This design was run with a modified .lib file in place of the original IHP SG13G2 PDK's. Gate delays, capacitances and power were changed (see the excerpt below), so these are not the results of the original IHP SG13G2. The PDK's .lef, .gds and wire RC files are unchanged.

File: config.mk
export PLATFORM = ihp-sg13g2
export DESIGN_NAME = serial_frame_rx
export DESIGN_NICKNAME = d
export VERILOG_FILES = /design/src/rtl/serial_frame_pkg.sv /design/src/rtl/serial_seq_checker.sv /design/src/rtl/serial_frame_rx.sv
export SDC_FILE = /design/constraint.sdc
export NUM_CORES = 1
export LEC_CHECK = 0
export BUFFER_PORTS_ARGS = -buffer_cell sg13g2_buf_4
export CELL_PAD_IN_SITES_DETAIL_PLACEMENT = 0
export CELL_PAD_IN_SITES_GLOBAL_PLACEMENT = 2
export CORE_UTILIZATION = 38
export CTS_BUF_LIST = sg13g2_buf_4
export DETAILED_ROUTE_END_ITERATION = 8
export LIB_FILES = /design/modified/sg13g2_stdcell_typ_1p20V_25C.lib
export PLACE_DENSITY = 0.79
export SKIP_LAST_GASP = 1
export SYNTH_ARGS = -nofsm -noshare
export SYNTH_HDL_FRONTEND = slang
export SYNTH_SLANG_ARGS = --single-unit
export TNS_END_PERCENT = 20
File: constraint.sdc
create_clock -name clk -period 0.8 [get_ports clk]
set_input_delay 0.04 -clock clk [delete_from_list [all_inputs] [get_ports clk]]
set_output_delay 0.04 -clock clk [all_outputs]
set_load 0.05 [all_outputs]
File: src/rtl/serial_frame_pkg.sv
`default_nettype none
// +----------------------------------------------------------------------------+
// | serial_frame_pkg                                                           |
// | Frame constants and sync-state type shared by the serial frame tx and rx.  |
// | Revision: 1.0                                                              |
// +----------------------------------------------------------------------------+
package serial_frame_pkg;

  localparam int   FRAME_BITS = 10;
  localparam int   DATA_BITS  = 8;
  localparam logic MARKER_BIT = 1'b1;
  localparam logic END_BIT    = 1'b0;

  typedef enum logic [0:0] {
    HUNT   = 1'b0,
    LOCKED = 1'b1
  } sync_state_t;

  // Frame as held in the receive shift register: {end, d7..d0, marker}.
  function automatic logic frame_is_good(input logic [FRAME_BITS-1:0] f);
    return (f[0] == MARKER_BIT) && (f[FRAME_BITS-1] == END_BIT);
  endfunction

endpackage
`default_nettype wire

File: src/rtl/serial_seq_checker.sv
`default_nettype none
// +----------------------------------------------------------------------------+
// | serial_seq_checker                                                         |
// | Flags a break in an incrementing payload stream (mod 256) while locked.    |
// | Revision: 1.0                                                              |
// +----------------------------------------------------------------------------+
module serial_seq_checker
  import serial_frame_pkg::*;
(
  input  logic                 clk,
  input  logic                 reset_n,
  input  logic                 locked,
  input  logic                 rx_valid,
  input  logic [DATA_BITS-1:0] rx_data,
  output logic                 seq_err
);

  logic                 r_have_exp;
  logic [DATA_BITS-1:0] r_prev;
  logic                 r_seq_err;

  // Inputs are the receiver's next-cycle strobes, so seq_err lines up with rx_valid.
  always_ff @(posedge clk or negedge reset_n) begin
    if (!reset_n) begin
      r_have_exp <= 1'b0;
      r_prev     <= '0;
      r_seq_err  <= 1'b0;
    end else if (!locked) begin
      r_have_exp <= 1'b0;
      r_seq_err  <= 1'b0;
    end else if (rx_valid) begin
      r_seq_err  <= r_have_exp && (rx_data != r_prev + 8'd1);
      r_prev     <= rx_data;
      r_have_exp <= 1'b1;
    end else begin
      r_seq_err  <= 1'b0;
    end
  end

  assign seq_err = r_seq_err;

endmodule
`default_nettype wire

File: src/rtl/serial_frame_rx.sv
`default_nettype none
// +----------------------------------------------------------------------------+
// | serial_frame_rx                                                            |
// | Hunts for 10-bit frame alignment, locks, and delivers one byte per frame.  |
// | Optional macro: SERIAL_FRAME_RX_SEQ_CHECK_EN adds an incrementing checker. |
// | Revision: 1.0                                                              |
// +----------------------------------------------------------------------------+
module serial_frame_rx
  import serial_frame_pkg::*;
#(
  parameter int LOCK_FRAMES = 3,
  parameter int LOSS_FRAMES = 2
) (
  input  logic                 clk,
  input  logic                 reset_n,
  input  logic                 rx,
  output logic [DATA_BITS-1:0] rx_data,
  output logic                 rx_valid,
  output logic                 locked,
  output logic                 frame_err,
  output logic                 seq_err
);

  localparam logic [0:0] c_ST_HUNT   = 1'(HUNT);
  localparam logic [0:0] c_ST_LOCKED = 1'(LOCKED);
  localparam logic [3:0] c_LAST_BIT  = 4'(FRAME_BITS - 1);
  localparam logic [3:0] c_LOCK_CNT  = 4'(LOCK_FRAMES);
  localparam logic [3:0] c_LOSS_CNT  = 4'(LOSS_FRAMES);

  logic [FRAME_BITS-1:0] r_sr;
  logic [3:0]            r_bit_cnt;
  logic                  r_frame_done;
  logic [0:0]            r_state;
  logic [3:0]            r_good_cnt;
  logic [3:0]            r_bad_cnt;
  logic [DATA_BITS-1:0]  r_rx_data;
  logic                  r_rx_valid;
  logic                  r_frame_err;

  logic [0:0]            w_state_nxt;
  logic [3:0]            w_good_nxt;
  logic [3:0]            w_bad_nxt;
  logic [3:0]            w_bit_cnt_nxt;
  logic [DATA_BITS-1:0]  w_data_nxt;
  logic                  w_valid_nxt;
  logic                  w_err_nxt;
  logic                  w_slip;
  logic                  w_good;

  assign w_good = frame_is_good(r_sr);

  // r_frame_done marks the cycle after the end bit landed, when r_sr holds a whole frame.
  always_comb begin
    w_state_nxt = r_state;
    w_good_nxt  = r_good_cnt;
    w_bad_nxt   = r_bad_cnt;
    w_data_nxt  = r_rx_data;
    w_valid_nxt = 1'b0;
    w_err_nxt   = 1'b0;
    w_slip      = 1'b0;
    if (r_frame_done) begin
      case (r_state)
        c_ST_HUNT: begin
          if (w_good) begin
            w_good_nxt = r_good_cnt + 4'd1;
            if (r_good_cnt + 4'd1 == c_LOCK_CNT) begin
              w_state_nxt = c_ST_LOCKED;
              w_bad_nxt   = '0;
              w_valid_nxt = 1'b1;
              w_data_nxt  = r_sr[DATA_BITS:1];
            end
          end else begin
            w_good_nxt = '0;
            w_slip     = 1'b1;
          end
        end
        default: begin
          if (w_good) begin
            w_bad_nxt   = '0;
            w_valid_nxt = 1'b1;
            w_data_nxt  = r_sr[DATA_BITS:1];
          end else begin
            w_err_nxt = 1'b1;
            w_bad_nxt = r_bad_cnt + 4'd1;
            if (r_bad_cnt + 4'd1 == c_LOSS_CNT) begin
              w_state_nxt = c_ST_HUNT;
              w_good_nxt  = '0;
              w_slip      = 1'b1;
            end
          end
        end
      endcase
    end
  end

  // A slip keeps bit_cnt at 0 one extra cycle, pushing the window one bit later.
  always_comb begin
    w_bit_cnt_nxt = r_bit_cnt + 4'd1;
    if (w_slip || (r_bit_cnt == c_LAST_BIT)) begin
      w_bit_cnt_nxt = '0;
    end
  end

  always_ff @(posedge clk or negedge reset_n) begin
    if (!reset_n) begin
      r_sr         <= '0;
      r_bit_cnt    <= '0;
      r_frame_done <= 1'b0;
      r_state      <= c_ST_HUNT;
      r_good_cnt   <= '0;
      r_bad_cnt    <= '0;
      r_rx_data    <= '0;
      r_rx_valid   <= 1'b0;
      r_frame_err  <= 1'b0;
    end else begin
      r_sr         <= {rx, r_sr[FRAME_BITS-1:1]};
      r_bit_cnt    <= w_bit_cnt_nxt;
      r_frame_done <= (r_bit_cnt == c_LAST_BIT);
      r_state      <= w_state_nxt;
      r_good_cnt   <= w_good_nxt;
      r_bad_cnt    <= w_bad_nxt;
      r_rx_data    <= w_data_nxt;
      r_rx_valid   <= w_valid_nxt;
      r_frame_err  <= w_err_nxt;
    end
  end

  assign rx_data   = r_rx_data;
  assign rx_valid  = r_rx_valid;
  assign frame_err = r_frame_err;
  assign locked    = (r_state == c_ST_LOCKED);

`ifdef SERIAL_FRAME_RX_SEQ_CHECK_EN
  logic w_locked_nxt;
  assign w_locked_nxt = (w_state_nxt == c_ST_LOCKED);

  serial_seq_checker u_seq_checker (
    .clk      (clk),
    .reset_n  (reset_n),
    .locked   (w_locked_nxt),
    .rx_valid (w_valid_nxt),
    .rx_data  (w_data_nxt),
    .seq_err  (seq_err)
  );
`else
  assign seq_err = 1'b0;
`endif

endmodule
`default_nettype wire

File: ihp-sg13g2_excerpts/config.mk
# Excerpt of ihp-sg13g2/config.mk
# A value set with ?= is a default, which the design's own settings replace.
export DONT_USE_CELLS += \
sg13g2_lgcp_1 \
sg13g2_sighold \
sg13g2_slgcp_1 \
sg13g2_dfrbp_2
export IO_PLACER_V ?= Metal2
export IO_PLACER_H ?= Metal3
export CORE_MARGIN ?= 17.5
export PLACE_DENSITY ?= 0.65
export MIN_ROUTING_LAYER    ?= Metal2
export MAX_ROUTING_LAYER    ?= Metal5
File: ihp-sg13g2_excerpts/tech.lef
# Excerpt of ihp-sg13g2/lef/sg13g2_tech.lef
LAYER Metal1
  TYPE ROUTING ;
  DIRECTION HORIZONTAL ;
  PITCH 0.42 ;
  WIDTH 0.16 ;
END Metal1
LAYER Metal2
  TYPE ROUTING ;
  DIRECTION VERTICAL ;
  PITCH 0.48 ;
  WIDTH 0.20 ;
END Metal2
LAYER Metal3
  TYPE ROUTING ;
  DIRECTION HORIZONTAL ;
  PITCH 0.42 ;
  WIDTH 0.20 ;
END Metal3
LAYER Metal4
  TYPE ROUTING ;
  DIRECTION VERTICAL ;
  PITCH 0.48 ;
  WIDTH 0.20 ;
END Metal4
LAYER Metal5
  TYPE ROUTING ;
  DIRECTION HORIZONTAL ;
  PITCH 0.42 ;
  WIDTH 0.20 ;
END Metal5
# Excerpt of ihp-sg13g2/lef/sg13g2_stdcell.lef
SITE CoreSite
  CLASS CORE ;
  SIZE 0.48 BY 3.78 ;
END CoreSite
File: ihp-sg13g2_excerpts/setRC.tcl
# Excerpt of ihp-sg13g2/setRC.tcl
# kohm/um and pF/um, for estimates until the routed wires are extracted.
set_layer_rc -layer Metal2 -resistance 2.53519E-03 -capacitance 1.69121E-04
set_layer_rc -layer Metal3 -resistance 1.54329E-03 -capacitance 1.82832E-04
set_layer_rc -layer Metal4 -resistance 6.31424E-04 -capacitance 1.66454E-04
set_layer_rc -layer Metal5 -resistance 6.84051E-04 -capacitance 8.57431E-05
set_wire_rc -signal -resistance 2.07259E-03 -capacitance 1.73072E-04
set_wire_rc -clock -resistance 2.48603E-03 -capacitance 1.44812E-04
File: ihp-sg13g2_excerpts/modified/cells.lib
/* modified .lib (not the original values) */
/* Excerpt of the modified library that the flow read. It holds, for a selection of cell families,
   the type with the most total area after synthesis (run 1). Some cells of the worst setup path
   after layout (run 1) are included. Delay tables are given for some arcs of that path, cut to the
   rows and columns near its slews and loads. Where several tables fit an arc's edges, the slowest
   sets its delay; tables that set no delay on this path are left out. The other tables are samples,
   cut to their first index points. Other cells, attributes and tables are omitted. */
/* /design/modified/sg13g2_stdcell_typ_1p20V_25C.lib (modified) */
library (sg13g2_stdcell_typ_1p20V_25C) {
  delay_model : table_lookup;
  capacitive_load_unit (1,pf);
  leakage_power_unit : "1pW";
  time_unit : "1ns";
  voltage_unit : "1V";
  nom_voltage : 1.2;
  power_lut_template (POWER_7x7ds1) {
    variable_1 : input_transition_time;
    variable_2 : total_output_net_capacitance;
  }
  lu_table_template (TIMING_DELAY_7x7ds1) {
    variable_1 : input_net_transition;
    variable_2 : total_output_net_capacitance;
  }
  power_lut_template (passive_POWER_7x1ds1) {
    variable_1 : input_transition_time;
  }
  cell (sg13g2_a21oi_1) {
    area : 9.072;
    cell_leakage_power : 70.9757;
    pin (Y) {
      direction : "output";
      function : "!((A1*A2)+B1)";
    }
    pin (A1) {
      direction : "input";
      capacitance : 0.00343587;
    }
    pin (A2) {
      direction : "input";
      capacitance : 0.00347642;
    }
    pin (B1) {
      direction : "input";
      capacitance : 0.00328125;
    }
  }
  cell (sg13g2_a21oi_2) {
    area : 14.5152;
    pin (Y) {
      direction : "output";
      function : "!((A1*A2)+B1)";
      timing () {
        related_pin : "A1";
        timing_sense : negative_unate;
        timing_type : combinational;
        cell_rise (TIMING_DELAY_7x7ds1) {
          index_1 ("0.0966, 0.174");
          index_2 ("0.001, 0.0468, 0.078");
          values ( \
            "0.0437436, 0.13708, 0.196193", \
            "0.0521557, 0.154714, 0.21457" \
          );
        }
      }
    }
    pin (A1) {
      direction : "input";
      capacitance : 0.00662687;
    }
    pin (A2) {
      direction : "input";
      capacitance : 0.00693152;
    }
    pin (B1) {
      direction : "input";
      capacitance : 0.00642973;
    }
  }
  cell (sg13g2_and4_1) {
    area : 14.5152;
    cell_leakage_power : 100.26;
    pin (X) {
      direction : "output";
      function : "(A*B*C*D)";
      timing () {
        related_pin : "A";
        timing_sense : positive_unate;
        timing_type : combinational;
        cell_rise (TIMING_DELAY_7x7ds1) {
          index_1 ("0.0186, 0.0966, 0.174");
          index_2 ("0.001, 0.0234, 0.039");
          values ( \
            "0.0944399, 0.163219, 0.201041", \
            "0.119404, 0.188753, 0.226507", \
            "0.139793, 0.209903, 0.247909" \
          );
        }
      }
    }
    pin (A) {
      direction : "input";
      capacitance : 0.00277263;
    }
    pin (B) {
      direction : "input";
      capacitance : 0.00292007;
    }
    pin (C) {
      direction : "input";
      capacitance : 0.00291469;
    }
    pin (D) {
      direction : "input";
      capacitance : 0.00292401;
    }
  }
  cell (sg13g2_buf_4) {
    area : 14.5152;
    pin (X) {
      direction : "output";
      function : "A";
      timing () {
        related_pin : "A";
        timing_sense : positive_unate;
        timing_type : combinational;
        cell_rise (TIMING_DELAY_7x7ds1) {
          index_1 ("0.0186, 0.0966, 0.174");
          index_2 ("0.001, 0.0936");
          values ( \
            "0.0623592, 0.128895", \
            "0.0990546, 0.166632", \
            "0.125021, 0.194774" \
          );
        }
      }
    }
    pin (A) {
      direction : "input";
      capacitance : 0.00392428;
    }
  }
  cell (sg13g2_buf_8) {
    area : 23.5872;
    cell_leakage_power : 422.541;
    pin (X) {
      direction : "output";
      function : "A";
    }
    pin (A) {
      direction : "input";
      capacitance : 0.00907973;
    }
  }
  cell (sg13g2_dfrbpq_1) {
    area : 48.9888;
    cell_leakage_power : 306.31;
    pin (Q) {
      direction : "output";
      function : "IQ";
      timing () {
        related_pin : "CLK";
        timing_sense : non_unate;
        timing_type : rising_edge;
        cell_fall (TIMING_DELAY_7x7ds1) {
          index_1 ("0.0186, 0.0966");
          index_2 ("0.001, 0.0234, 0.039");
          values ( \
            "0.103371, 0.140109, 0.1633", \
            "0.128569, 0.165392, 0.188674" \
          );
        }
      }
    }
    pin (CLK) {
      direction : "input";
      capacitance : 0.0026312;
      internal_power () {
        rise_power (passive_POWER_7x1ds1) {
          index_1 ("0.0186, 0.0966, 0.174");
          values ( \
            "0.0123724, 0.0119398, 0.0119693" \
          );
        }
      }
    }
    pin (D) {
      direction : "input";
      capacitance : 0.00134864;
    }
    pin (RESET_B) {
      direction : "input";
      capacitance : 0.00483233;
    }
    ff (IQ,IQN) {
      clear : "RESET_B'";
      clocked_on : "CLK";
      next_state : "D";
    }
  }
  cell (sg13g2_inv_1) {
    area : 5.4432;
    cell_leakage_power : 35.9118;
    pin (Y) {
      direction : "output";
      function : "!(A)";
      timing () {
        related_pin : "A";
        timing_sense : negative_unate;
        timing_type : combinational;
        cell_rise (TIMING_DELAY_7x7ds1) {
          index_1 ("0.0186, 0.0966, 0.174");
          index_2 ("0.001, 0.0234");
          values ( \
            "0.0207703, 0.0857459", \
            "0.0402317, 0.128653", \
            "0.0499539, 0.16264" \
          );
        }
      }
    }
    pin (A) {
      direction : "input";
      capacitance : 0.00252336;
    }
  }
  cell (sg13g2_mux2_1) {
    area : 18.144;
    cell_leakage_power : 172.437;
    pin (X) {
      direction : "output";
      function : "(!S*A0)+(S*A1)";
      timing () {
        related_pin : "S";
        timing_sense : negative_unate;
        timing_type : combinational;
        when : "(A0 * !A1)";
        cell_fall (TIMING_DELAY_7x7ds1) {
          index_1 ("0.0186, 0.0966, 0.174");
          index_2 ("0.001, 0.0234");
          values ( \
            "0.124746, 0.184216", \
            "0.154793, 0.214197", \
            "0.173939, 0.233238" \
          );
        }
      }
      internal_power () {
        related_pin : "S";
        rise_power (POWER_7x7ds1) {
          index_1 ("0.0186, 0.0966");
          index_2 ("0.001, 0.0234, 0.039");
          values ( \
            "0.00599067, 0.00624186, 0.00626001", \
            "0.00593038, 0.00616884, 0.00620739" \
          );
        }
      }
    }
    pin (A0) {
      direction : "input";
      capacitance : 0.00328105;
    }
    pin (A1) {
      direction : "input";
      capacitance : 0.00340384;
    }
    pin (S) {
      direction : "input";
      capacitance : 0.00595937;
    }
  }
  cell (sg13g2_nand2_1) {
    area : 7.2576;
    cell_leakage_power : 59.3093;
    pin (Y) {
      direction : "output";
      function : "!(A*B)";
    }
    pin (A) {
      direction : "input";
      capacitance : 0.00268391;
    }
    pin (B) {
      direction : "input";
      capacitance : 0.00276965;
    }
  }
  cell (sg13g2_nand4_1) {
    area : 10.8864;
    pin (Y) {
      direction : "output";
      function : "!(A*B*C*D)";
      timing () {
        related_pin : "A";
        timing_sense : negative_unate;
        timing_type : combinational;
        cell_fall (TIMING_DELAY_7x7ds1) {
          index_1 ("0.0186, 0.0966, 0.174");
          index_2 ("0.001, 0.0234, 0.039");
          values ( \
            "0.0371424, 0.153537, 0.233165", \
            "0.0541345, 0.175176, 0.255102", \
            "0.0661069, 0.196784, 0.277214" \
          );
        }
      }
    }
    pin (A) {
      direction : "input";
      capacitance : 0.00267006;
    }
    pin (B) {
      direction : "input";
      capacitance : 0.00279962;
    }
    pin (C) {
      direction : "input";
      capacitance : 0.00281704;
    }
    pin (D) {
      direction : "input";
      capacitance : 0.00278939;
    }
  }
  cell (sg13g2_nor2_1) {
    area : 7.2576;
    cell_leakage_power : 35.6571;
    pin (Y) {
      direction : "output";
      function : "!(A+B)";
      timing () {
        related_pin : "A";
        timing_sense : negative_unate;
        timing_type : combinational;
        cell_rise (TIMING_DELAY_7x7ds1) {
          index_1 ("0.0186, 0.0966");
          index_2 ("0.001, 0.0234");
          values ( \
            "0.0352362, 0.14525", \
            "0.0551129, 0.171394" \
          );
        }
      }
    }
    pin (A) {
      direction : "input";
      capacitance : 0.00279743;
    }
    pin (B) {
      direction : "input";
      capacitance : 0.00268554;
    }
  }
  cell (sg13g2_o21ai_1) {
    area : 9.072;
    cell_leakage_power : 59.5208;
    pin (Y) {
      direction : "output";
      function : "!((A1+A2)*B1)";
      timing () {
        related_pin : "A1";
        timing_sense : negative_unate;
        timing_type : combinational;
        cell_rise (TIMING_DELAY_7x7ds1) {
          index_1 ("0.0186, 0.0966");
          index_2 ("0.001, 0.0234, 0.039");
          values ( \
            "0.0568153, 0.190083, 0.281336", \
            "0.0810461, 0.217627, 0.309121" \
          );
        }
      }
      internal_power () {
        related_pin : "B1";
        rise_power (POWER_7x7ds1) {
          index_1 ("0.0186, 0.0966, 0.174");
          index_2 ("0.001, 0.0234");
          values ( \
            "0.00181245, 0.00236207", \
            "0.00164831, 0.00210947", \
            "0.001807, 0.00195466" \
          );
        }
      }
    }
    pin (A1) {
      direction : "input";
      capacitance : 0.00296696;
    }
    pin (A2) {
      direction : "input";
      capacitance : 0.00293973;
    }
    pin (B1) {
      direction : "input";
      capacitance : 0.00282447;
    }
  }
  cell (sg13g2_or3_2) {
    area : 14.5152;
    cell_leakage_power : 90.3041;
    pin (X) {
      direction : "output";
      function : "(A+B+C)";
      timing () {
        related_pin : "A";
        timing_sense : positive_unate;
        timing_type : combinational;
        cell_rise (TIMING_DELAY_7x7ds1) {
          index_1 ("0.0186, 0.0966");
          index_2 ("0.001, 0.0468");
          values ( \
            "0.0454259, 0.0903569", \
            "0.0721294, 0.117491" \
          );
        }
      }
    }
    pin (A) {
      direction : "input";
      capacitance : 0.00274083;
    }
    pin (B) {
      direction : "input";
      capacitance : 0.00267283;
    }
    pin (C) {
      direction : "input";
      capacitance : 0.00254051;
    }
  }
  cell (sg13g2_tielo) {
    area : 7.2576;
    cell_leakage_power : 24.2962;
    pin (L_LO) {
      direction : "output";
      function : "0";
    }
  }
  cell (sg13g2_xor2_1) {
    area : 14.5152;
    cell_leakage_power : 171.88;
    pin (X) {
      direction : "output";
      function : "(A^B)";
      timing () {
        related_pin : "A";
        timing_sense : non_unate;
        timing_type : combinational;
        cell_rise (TIMING_DELAY_7x7ds1) {
          index_1 ("0.0186, 0.0966");
          index_2 ("0.001, 0.0234");
          values ( \
            "0.0458064, 0.14872", \
            "0.0681249, 0.174538" \
          );
        }
      }
    }
    pin (A) {
      direction : "input";
      capacitance : 0.00764121;
    }
    pin (B) {
      direction : "input";
      capacitance : 0.00683036;
    }
  }
}
# results with the modified .lib
* Cells and area after synthesis (run 1), for the excerpt's cell types
Cells by type:
- dfrbpq_1 | number 34, area 1665.6 µm²
- mux2_1 | number 8, area 145.2 µm²
- o21ai_1 | number 11, area 99.8 µm²
- a21oi_1 | number 9, area 81.6 µm²
- inv_1 | number 12, area 65.3 µm²
- nand2_1 | number 7, area 50.8 µm²
- nand4_1 | number 3, area 32.7 µm²
- or3_2 | number 2, area 29.0 µm²
- buf_8 | number 1, area 23.6 µm²
- nor2_1 | number 3, area 21.8 µm²
- a21oi_2 | number 1, area 14.5 µm²
- and4_1 | number 1, area 14.5 µm²
- xor2_1 | number 1, area 14.5 µm²
- tielo | number 1, area 7.3 µm²
- types not in the excerpt (15) | number 24, area 250.2 µm²
- all cells | number 118, area 2516.4 µm²

* Slew, load and delay along the final worst setup path (run 1)
With extracted wires. A load is pins plus wire; the timer also models wire resistance, so a delay can differ from the table's value at that load.
Launch: path type register to register, launch clock arrival 0.1835 ns
Arc by arc:
- dfrbpq_1 | pins CLK -> Q, transitions rise -> fall, wire delay to the input 0.0000 ns, slew at the input 0.0328 ns, output load 0.0169 pF, cell delay 0.1340 ns
- inv_1 | pins A -> Y, transitions fall -> rise, wire delay to the input 0.0002 ns, slew at the input 0.0401 ns, output load 0.0116 pF, cell delay 0.0601 ns
- nand4_1 | pins A -> Y, transitions rise -> fall, wire delay to the input 0.0000 ns, slew at the input 0.0576 ns, output load 0.0122 pF, cell delay 0.1050 ns
- a21oi_2 | pins A1 -> Y, transitions fall -> rise, wire delay to the input 0.0001 ns, slew at the input 0.1076 ns, output load 0.0212 pF, cell delay 0.0865 ns
- buf_4 | pins A -> X, transitions rise -> rise, wire delay to the input 0.0003 ns, slew at the input 0.0732 ns, output load 0.0439 pF, cell delay 0.1190 ns
- mux2_1 | pins S -> X, transitions rise -> fall, wire delay to the input 0.0004 ns, slew at the input 0.0526 ns, output load 0.0056 pF, cell delay 0.1501 ns
End of the path: arrival 0.8392 ns, data required time 0.9049 ns, slack 0.0657 ns

# results with the modified .lib
==> results of run 1 <==
## power breakdown
group	total, W	internal [W]	switching [W]
clock network	0.000675	0.000305	0.000371
registers	0.00307	0.00293	0.000148
logic	0.000556	0.000192	0.000365
## registers in the layout, indices dropped and copies added (netlist names)
register,flops
r_sr,10
frame_err,1
r_bad_cnt,4
rx_data,8
r_frame_done,1
r_bit_cnt,4
rx_valid,1
locked,1
r_good_cnt,4
## Yosys cell counts
library cell / number
buf_8: 1
nand4_1: 3
a21o_1: 2
nor3_1: 1
and4_1: 1
nor2b_2: 1
nor2_1: 3
or2_1: 1
a22oi_1: 5
xor2_1: 1
nand2_1: 7
dfrbpq_1: 34
nand2b_1: 2
or3_2: 2
inv_1: 12
a21oi_2: 1
nand3_1: 4
nand3b_1: 1
nor2_2: 1
tielo: 1
nor2b_1: 1
nor4_1: 1
nand2_2: 1
a21oi_1: 9
buf_2: 1
a221oi_1: 1
o21ai_1: 11
buf_1: 1
mux2_1: 8
## how the worst min path moves through the flow
| stage | endpoint | startpoint | cells after the start |
|---|---|---|---|
| floorplan | r_sr[9] | rx | 0 |
| global placement | r_sr[9] | rx | 1 |
| detailed placement | r_sr[9] | rx | 1 |
| CTS | r_bit_cnt[3] | reset_n | 2 |
| global route | r_bit_cnt[1] | reset_n | 2 |
| finish | r_bit_cnt[1] | reset_n | 2 |
## cell type report
cell class | instances | area share [%]
multi-input combinational | 68 | 25.1
clock inverter | 6 | 1.11
tie | 1 | 0.247
sequential | 34 | 56.7
timing repair buffer | 26 | 10.2
inverter | 12 | 2.22
clock buffer | 9 | 4.44
## worst max-delay path: stages (launching register included)
cell	delay (ns)
dfrbpq_1	0.13
inv_1	0.06
nand4_1	0.11
a21oi_2	0.09
buf_4	0.12
mux2_1	0.15
## metal layers
metal / wire length, µm / track usage (%) / vias up / share of wire (%)
Metal5: 0 / 0 / - / 0
Metal2: 2050 / 10.5 / 405 / 57
Metal3: 1490 / 6.27 / 17 / 41
Metal4: 81 / 0 / 0 / 2.2
Metal1: - / - / 511 / -
## cell usage in the layout (no fill, tap or decap), drive strengths merged
cell and instances:
a221oi 1, and4 1, a21o 2, xor2 1
or3 2, o21ai 11, nor4 1, nor2 4
tielo 1, nand4 3, nor2b 2, buf 34
dfrbpq 34, nand3 4, or2 1, nand2b 2
dlygate4sd3 1, nand3b 1, a22oi 5, inv 18
mux2 8, a21oi 10, nor3 1, nand2 8
## kinds of logic (layout without fill, tap and decap cells)
logic type / count (synthesis) / after routing / synth area share (%)
AOI/OAI and AO/OA: 29 / 29 / 11.5
xor gates and xnor gates: 1 / 1 / 0.577
buffers and inverters: 15 / 53 / 4.18
DFF: 34 / 34 / 66.2
muxes: 8 / 8 / 5.77
other: 1 / 1 / 0.288
and+or+nand+nor: 30 / 30 / 11.5
## stage by stage
| step | area [µm²] | hold slack (ns) | util [%] | setup slack (ns) |
|---|---|---|---|---|
| floorplan | 2520 | 0.0616 | - | 0.118 |
| global placement | 2750 | 0.113 | 42.7 | 0.0516 |
| finish | 2940 | 0.118 | 45.6 | 0.0657 |
| detailed placement | 2750 | 0.113 | 42.7 | 0.0346 |
| global route | 2940 | 0.117 | 45.6 | 0.00779 |
| CTS | 2930 | 0.120 | 45.5 | 0.0239 |
## timing repair
item / in CTS / in global routing
setup buffers: 0 / 1
hold endpoints to repair: 1 / 0
endpoints found under the setup margin: 0 / 6
hold buffers: 1 / 0
==> summary.md, run 1 <==
| Metric | Value |
|---|---|
| Status | completed |
| Flops & latches, synth | 34 |
| Pre-Repair DR Iteration Count | 4 |
| Critical path startpoint category | flip-flop |
| Vias in the first global route | 944 |
| Post-synth net total | 121 |
| Post-cts resize count | 0 |
| Initial antenna violation count | 0 |
| TritonCTS clock tree | built |
| Critical path class | flip-flop to flip-flop |
| Largest net degree at the start of global routing | 9 |
| Finished Layout Cells | 156 |
| Post-Place Cells | 139 |
| Post-synthesis sequential area ratio | 66.2% |
| Antenna Nets Post-Route | 0 |
| Fillcell total | 385 |
| Clock Tree Root | buf_4 |
| Ant diodes | 0 |
| RSZ-0062 raised after global routing | false |
| Buffers on Ports | 13 |
| Leak | 104 nW |
| Max-slew violations | 0 |
| TNS Setup | 0 ns |
| Final net count | 155 |
| Flop2flop setup slack | 0.07 ns |
| Tcrit/Tclk final | 91.8% |
| GRT Total Usage | 4.05% |
| CP Launch Point | r_good_cnt[0] |
| Tap cells | 0 |
| Worst-path clk slew | 0.03 ns |
| CP arrival | 0.84 ns |
| Area leader, netlist | dfrbpq_1 |
| Via count | 933 |
| Post-synthesis cell count | 118 |
| Worst skew pair latency | 0.19 ns |
| Fin. Hold Viols | 0 |
| Min cycle time layout | 0.734 ns |
| Total power | 0.00431 W |
| Post-synthesis cell area | 0.00252 mm² |
| Highest Clock Rate | 1360 MHz |
| Crit Path Max Fanout | 7 |
| Largest cells by area after synthesis | dfrbpq_1, mux2_1, o21ai_1 |
| GRT overflow | 0 |
| Reg2Reg Depth | 5 |
| First-pass GRT wire length | 5900 µm |
| Area Growth Syn to Fin | 16.8% |
| Initial core utilization | 39.1% |
| Max-fanout violation count | 0 |
| Data required time at the worst endpoint | 0.90 ns |
| Max-Cap Viols | 0 |
| Core Box Area | 0.00644 mm² |
| Synth warn | 1 |
| Hold Crit Class | primary input to async pin |
| Pwr Density | 1460 mW/mm² |
| Wire per inst | 23.2 µm |
| Sequential Area | 0.00167 mm² |
| Clock Sinks | 34 |
| Post-DP HPWL | 2730 µm |
| Die height | 116 µm |
| Residual DRC | 0 |
| Yosys top cell area share | 66.2% |
| # rows | 21 |
| Critical R2R Capture | rx_data[1] |
| R2R Path Start | r_good_cnt[0] |
| Clock skew | 0.00462 ns |
| End point of the critical path | rx_data[1] |
| 1st-iter DRT viols | 46 |
| RePlAce Congestion | 0.467 |
| Clk buf depth | 2 |
| Max_slew headroom | 91.9% |
| Peak VDD IR | 10.7 mV |
| Mean post-synth cell area | 21.3 µm² |
| Die Wd | 116 µm |
| Ports | 15 |
| Critical Path End Type | flip-flop |
| Die Area | 0.0135 mm² |
| WL final | 3620 µm |
| Htree depth | 3 |
| Setup violations, final | 0 |
| Ratio of cells with drive above 1 in the final layout | 18.6% |
| Multi-input logic area | 738 µm² |
| Cell variety after synth | 29 |
| Vias per cell | 5.98 |
| Worst-margin pin slew | 0.203 ns |
| Cts bufs inserted | 9 |
Power figures use the tool's default switching activity.
==> run 2: changes to the inputs <==
--- a/config.mk
+++ b/config.mk
@@ -7,3 +7,3 @@
 export LEC_CHECK = 0
-export BUFFER_PORTS_ARGS = -buffer_cell sg13g2_buf_4
+export BUFFER_PORTS_ARGS = -buffer_cell sg13g2_buf_2
 export CELL_PAD_IN_SITES_DETAIL_PLACEMENT = 0
==> constraint.sdc (replaced) <==
create_clock -name clk -period 0.8 [get_ports clk]
set_input_delay 0 -clock clk [delete_from_list [all_inputs] [get_ports clk]]
set_output_delay 0 -clock clk [all_outputs]
set_load 0.05 [all_outputs]
# results with the modified .lib
==> summary.md, run 2 (synthesis results as in run 1) <==
| Metric | Value |
|---|---|
| Status | completed |
| Post-cts resize count | 0 |
| Hold Buf Count CTS | 1 |
| TNS Setup | 0 ns |
| GRT Total Usage | 3.97% |
| Post-DP HPWL | 2700 µm |
| Tap cells | 0 |
| Ports | 15 |
| Post-Place Cells | 137 |
| Cts bufs inserted | 9 |
| Residual DRC | 0 |
| Critical Path End Type | flip-flop |
| Tcrit/Tclk final | 86.1% |
| Worst-margin pin slew | 0.205 ns |
| Multi-input logic area | 738 µm² |
| Critical path class | flip-flop to flip-flop |
| Clk buf depth | 2 |
| Clock Sinks | 34 |
| Largest net degree at the start of global routing | 9 |
| Core Box Area | 0.00644 mm² |
| Die height | 116 µm |
| Clock skew | 0.00282 ns |
| Ratio of cells with drive above 1 in the final layout | 19.0% |
| Most frequent cells in the layout | dfrbpq_1, inv_1, buf_2 |
| Wire per inst | 22.7 µm |
| Via count | 937 |
| Max-Cap Viols | 0 |
| Setup violations, final | 0 |
| Vias in the first global route | 969 |
| CP arrival | 0.79 ns |
| Die Area | 0.0135 mm² |
| Final net count | 152 |
| Initial core utilization | 39.1% |
| Worst-path clk slew | 0.03 ns |
| Htree depth | 3 |
| Crit Path Max Fanout | 8 |
| First-pass GRT wire length | 5790 µm |
| Metal2 Routed Length | 1770 µm |
| Hold Crit Class | primary input to async pin |
| Die Wd | 116 µm |
| Sequential Area | 0.00167 mm² |
| Most flops, register | r_sr |
| Pre-Repair DR Iteration Count | 4 |
| Commonest non-fill, non-tap cell in the layout | dfrbpq_1 |
| Detail Route Metal4 WL | 115 µm |
| RePlAce Congestion | 0.465 |
| Worst skew pair latency | 0.19 ns |
| Max-fanout violation count | 0 |
| Buffers on Ports | 13 |
| # rows | 21 |
| Data required time at the worst endpoint | 0.91 ns |
| Initial antenna violation count | 0 |
| Fin. Hold Viols | 0 |
| Fillcell total | 394 |
| Peak VDD IR | 13.9 mV |
| Number of flip-flops in the largest register | 10 |
| Final Cell Area | 0.00286 mm² |
| Finished Layout Cells | 153 |
| Area Growth Syn to Fin | 13.5% |
| Placed standard-cell area | 0.00268 mm² |
| Antenna Nets Post-Route | 0 |
| DR WL Metal3 | 1570 µm |
| Max_slew headroom | 91.8% |
| Min cycle time layout | 0.689 ns |
| Pwr Density | 1490 mW/mm² |
| Clock Tree Root | buf_4 |
| Vias per cell | 6.12 |
| WL final | 3470 µm |
| Top Metal Used | Metal5 |
| 1st-iter DRT viols | 60 |
| Critical path startpoint category | flip-flop |
| Setup Buffers After CTS | 0 |
| GRT overflow | 0 |
| Max-slew violations | 0 |
| TritonCTS clock tree | built |
| Leak | 105 nW |
| RSZ-0062 raised after global routing | false |
| Total power | 0.00426 W |
| Ant diodes | 0 |
| Highest Clock Rate | 1450 MHz |
## run 2: cell types whose count changed in the layout (fill, tap and decap cells not counted)
cell	delta
buf_4	-14
buf_2	+13
buf_1	-3
buf_8	+1
## run 2: where the power goes
group	internal, W	switching [W]
Combinational	0.000167	0.000333
Sequential	0.00293	0.000157
Clock	0.000305	0.000370
## run 2: per-stage QoR
step	hold WS, ns	util (%)	setup slack (ns)
6_report	0.0840	44.4	0.111
5_1_grt	0.0781	44.4	0.0355
4_1_cts	0.0761	44.4	0.107
3_5_place_dp	0.0735	41.6	0.114
3_3_place_gp	0.0722	41.6	0.113
2_1_floorplan	0.0216	-	0.118
## run 2: critical path, cell delays in order (launching register included)
cell,delay (ns)
dfrbpq_1,0.14
inv_1,0.06
nand4_1,0.12
a21oi_2,0.08
buf_8,0.08
mux2_1,0.14
## run 2: final timing paths
path                                from           end  slack, ns  depth (start not counted)
max                        r_good_cnt[0]    rx_data[2]       0.11                          5
min                              reset_n       r_sr[8]       0.08                          2
max reg2reg                r_good_cnt[0]    rx_data[2]       0.11                          5
min reg2reg                      r_sr[2]       r_sr[1]       0.14                          0
max in group asynchronous        reset_n  r_bad_cnt[3]       0.62                          2
min in group clk                 r_sr[2]       r_sr[1]       0.14                          0
## run 2: area by class of cell
cell class / instances / share of cell area (%)
tie cells: 1 / 0.254
clock buffers: 9 / 4.57
inverters: 12 / 2.29
flip-flops and latches: 34 / 58.3
multi-input cells: 68 / 25.9
repair buffers: 23 / 7.56
clock inverters: 6 / 1.14
## run 2: per-layer routing
layer | vias to the layer above | track usage [%]
Metal1 | 506 | -
Metal2 | 400 | 9.96
Metal3 | 27 | 6.37
Metal4 | 4 | 0
Metal5 | - | 0
==> run 3: changes to the inputs <==
Settings changed: PLACE_DENSITY 0.79 to unset, PLACE_DENSITY_LB_ADDON set to 0.3.
# results with the modified .lib
==> summary.md, run 3 (synthesis results as in run 1) <==
| Metric | Value |
|---|---|
| Tcrit/Tclk final | 92.4% |
| Cts bufs inserted | 9 |
| Antenna Nets Post-Route | 0 |
| DR WL Metal3 | 1580 µm |
| RePlAce Congestion | 0.471 |
| Ratio of cells with drive above 1 in the final layout | 18.8% |
| Pwr Density | 1490 mW/mm² |
| Detail Route Metal4 WL | 87 µm |
| WL final | 3690 µm |
| Worst-margin pin slew | 0.203 ns |
| CP arrival | 0.85 ns |
| TNS Setup | 0 ns |
| R2R Path Start | r_sr[0] |
| Clk buf depth | 2 |
| Most flops, register | r_sr |
| Critical path class | flip-flop to flip-flop |
| # rows | 21 |
| Max-fanout violation count | 0 |
| Pre-Repair DR Iteration Count | 4 |
| Reg2Reg Depth | 5 |
| Ant diodes | 0 |
| Min cycle time layout | 0.739 ns |
| 1st-iter DRT viols | 59 |
| Wire per inst | 24.0 µm |
| Flop2flop setup slack | 0.06 ns |
| Setup WS pre-CTS | 0.0687 ns |
| Hold path depth | 0 |
| GRT Total Usage | 4.21% |
| Max_slew headroom | 91.9% |
| Die Area | 0.0135 mm² |
| Metal2 Routed Length | 2020 µm |
| Clock Sinks | 34 |
| Highest Clock Rate | 1350 MHz |
| Crit Path Max Fanout | 8 |
| Initial antenna violation count | 0 |
| Clock skew | 0.00352 ns |
| Final net count | 153 |
| Buffers on Ports | 13 |
| Die Wd | 116 µm |
| Critical Path End Type | flip-flop |
| Most frequent cells in the layout | dfrbpq_1, inv_1, buf_2 |
| Setup violations, final | 0 |
| Data required time at the worst endpoint | 0.91 ns |
| Total power | 0.00428 W |
| Hold Crit Class | flip-flop to flip-flop |
| Critical R2R Capture | rx_data[5] |
| Largest net degree at the start of global routing | 9 |
| Die height | 116 µm |
| Max-Cap Viols | 0 |
| Vias per cell | 6.19 |
| Slack of the critical path | 0.0608 ns |
| Ports | 15 |
| Worst-path clk slew | 0.03 ns |
| Worst skew pair latency | 0.19 ns |
| Post-DP HPWL | 2680 µm |
| Via count | 954 |
| Fillcell total | 384 |
| Max-slew violations | 0 |
| Worst hold slack | 0.138 ns |
| RSZ-0062 raised after global routing | false |
| Status | completed |
| Hold EP | r_sr[4] |
| Commonest non-fill, non-tap cell in the layout | dfrbpq_1 |
| Number of flip-flops in the largest register | 10 |
| Fin. Hold Viols | 0 |
| Area Growth Syn to Fin | 14.1% |
| Initial core utilization | 39.1% |
| Critical path startpoint category | flip-flop |
| First-pass GRT wire length | 5960 µm |
| Worst Min Path Start | r_sr[5] |
| Htree depth | 3 |
| Clock Tree Root | buf_4 |
| Core Box Area | 0.00644 mm² |
| Leak | 105 nW |
| Tap cells | 0 |
| Residual DRC | 0 |
| Vias in the first global route | 991 |
| TritonCTS clock tree | built |
| GRT overflow | 0 |
| Peak VDD IR | 12.1 mV |
[run 3: worst max path at each step]
stage	depth (start not counted)	slack, ns	from	to
final	5	0.06	r_sr[0]	rx_data[5]
after global routing	5	0.01	r_sr[0]	rx_data[5]
after CTS	5	0.06	r_sr[0]	rx_data[5]
after detailed placement	5	0.07	r_sr[0]	rx_data[5]
after global placement	5	0.07	r_sr[0]	rx_data[5]
after floorplan	4	0.12	locked	rx_data[0]
[run 3: repair_timing]
item,in CTS,in global routing
setup buffers,0,0
hold endpoints to repair,3,0
gates resized for setup,0,0
hold buffers,2,0
[run 3: through the flow]
step / cells / area [µm²] / util (%)
after floorplan: 118 / 2520 / -
after global placement: 137 / 2680 / 41.6
after detailed placement: 137 / 2680 / 41.6
after CTS: 154 / 2870 / 44.6
after global routing: 154 / 2870 / 44.6
final: 154 / 2870 / 44.6
[run 3: where the power goes]
part | internal [W] | switching [W] | total (W)
Clock | 0.000305 | 0.000390 | 0.000695
Sequential | 0.00293 | 0.000158 | 0.00308
Combinational | 0.000169 | 0.000337 | 0.000506
Total | 0.00340 | 0.000885 | 0.00428
[run 3: metal layers]
metal   GRT usage [%]  share of wire [%]
Metal2           10.8                 55
Metal3           6.55                 43
Metal4              0                2.4
Metal5              0                  0
[run 3: cell type report]
type                    count  area (µm²)  area share (%)
clock buffers               9         131            4.55
clock inverters             6        32.7            1.14
inverters                  12        65.3            2.27
multi-input cells          68         738            25.7
flip-flops and latches     34        1670            58.0
tie cells                   1        7.26           0.253
repair buffers             24         232            8.09
[run 3: worst max-delay path, cell delays in order (launching register included)]
cell and delay [ns]:
dfrbpq_1 0.12, nor2b_2 0.16, nand2_2 0.08, a21oi_2 0.07, buf_8 0.09, mux2_1 0.14
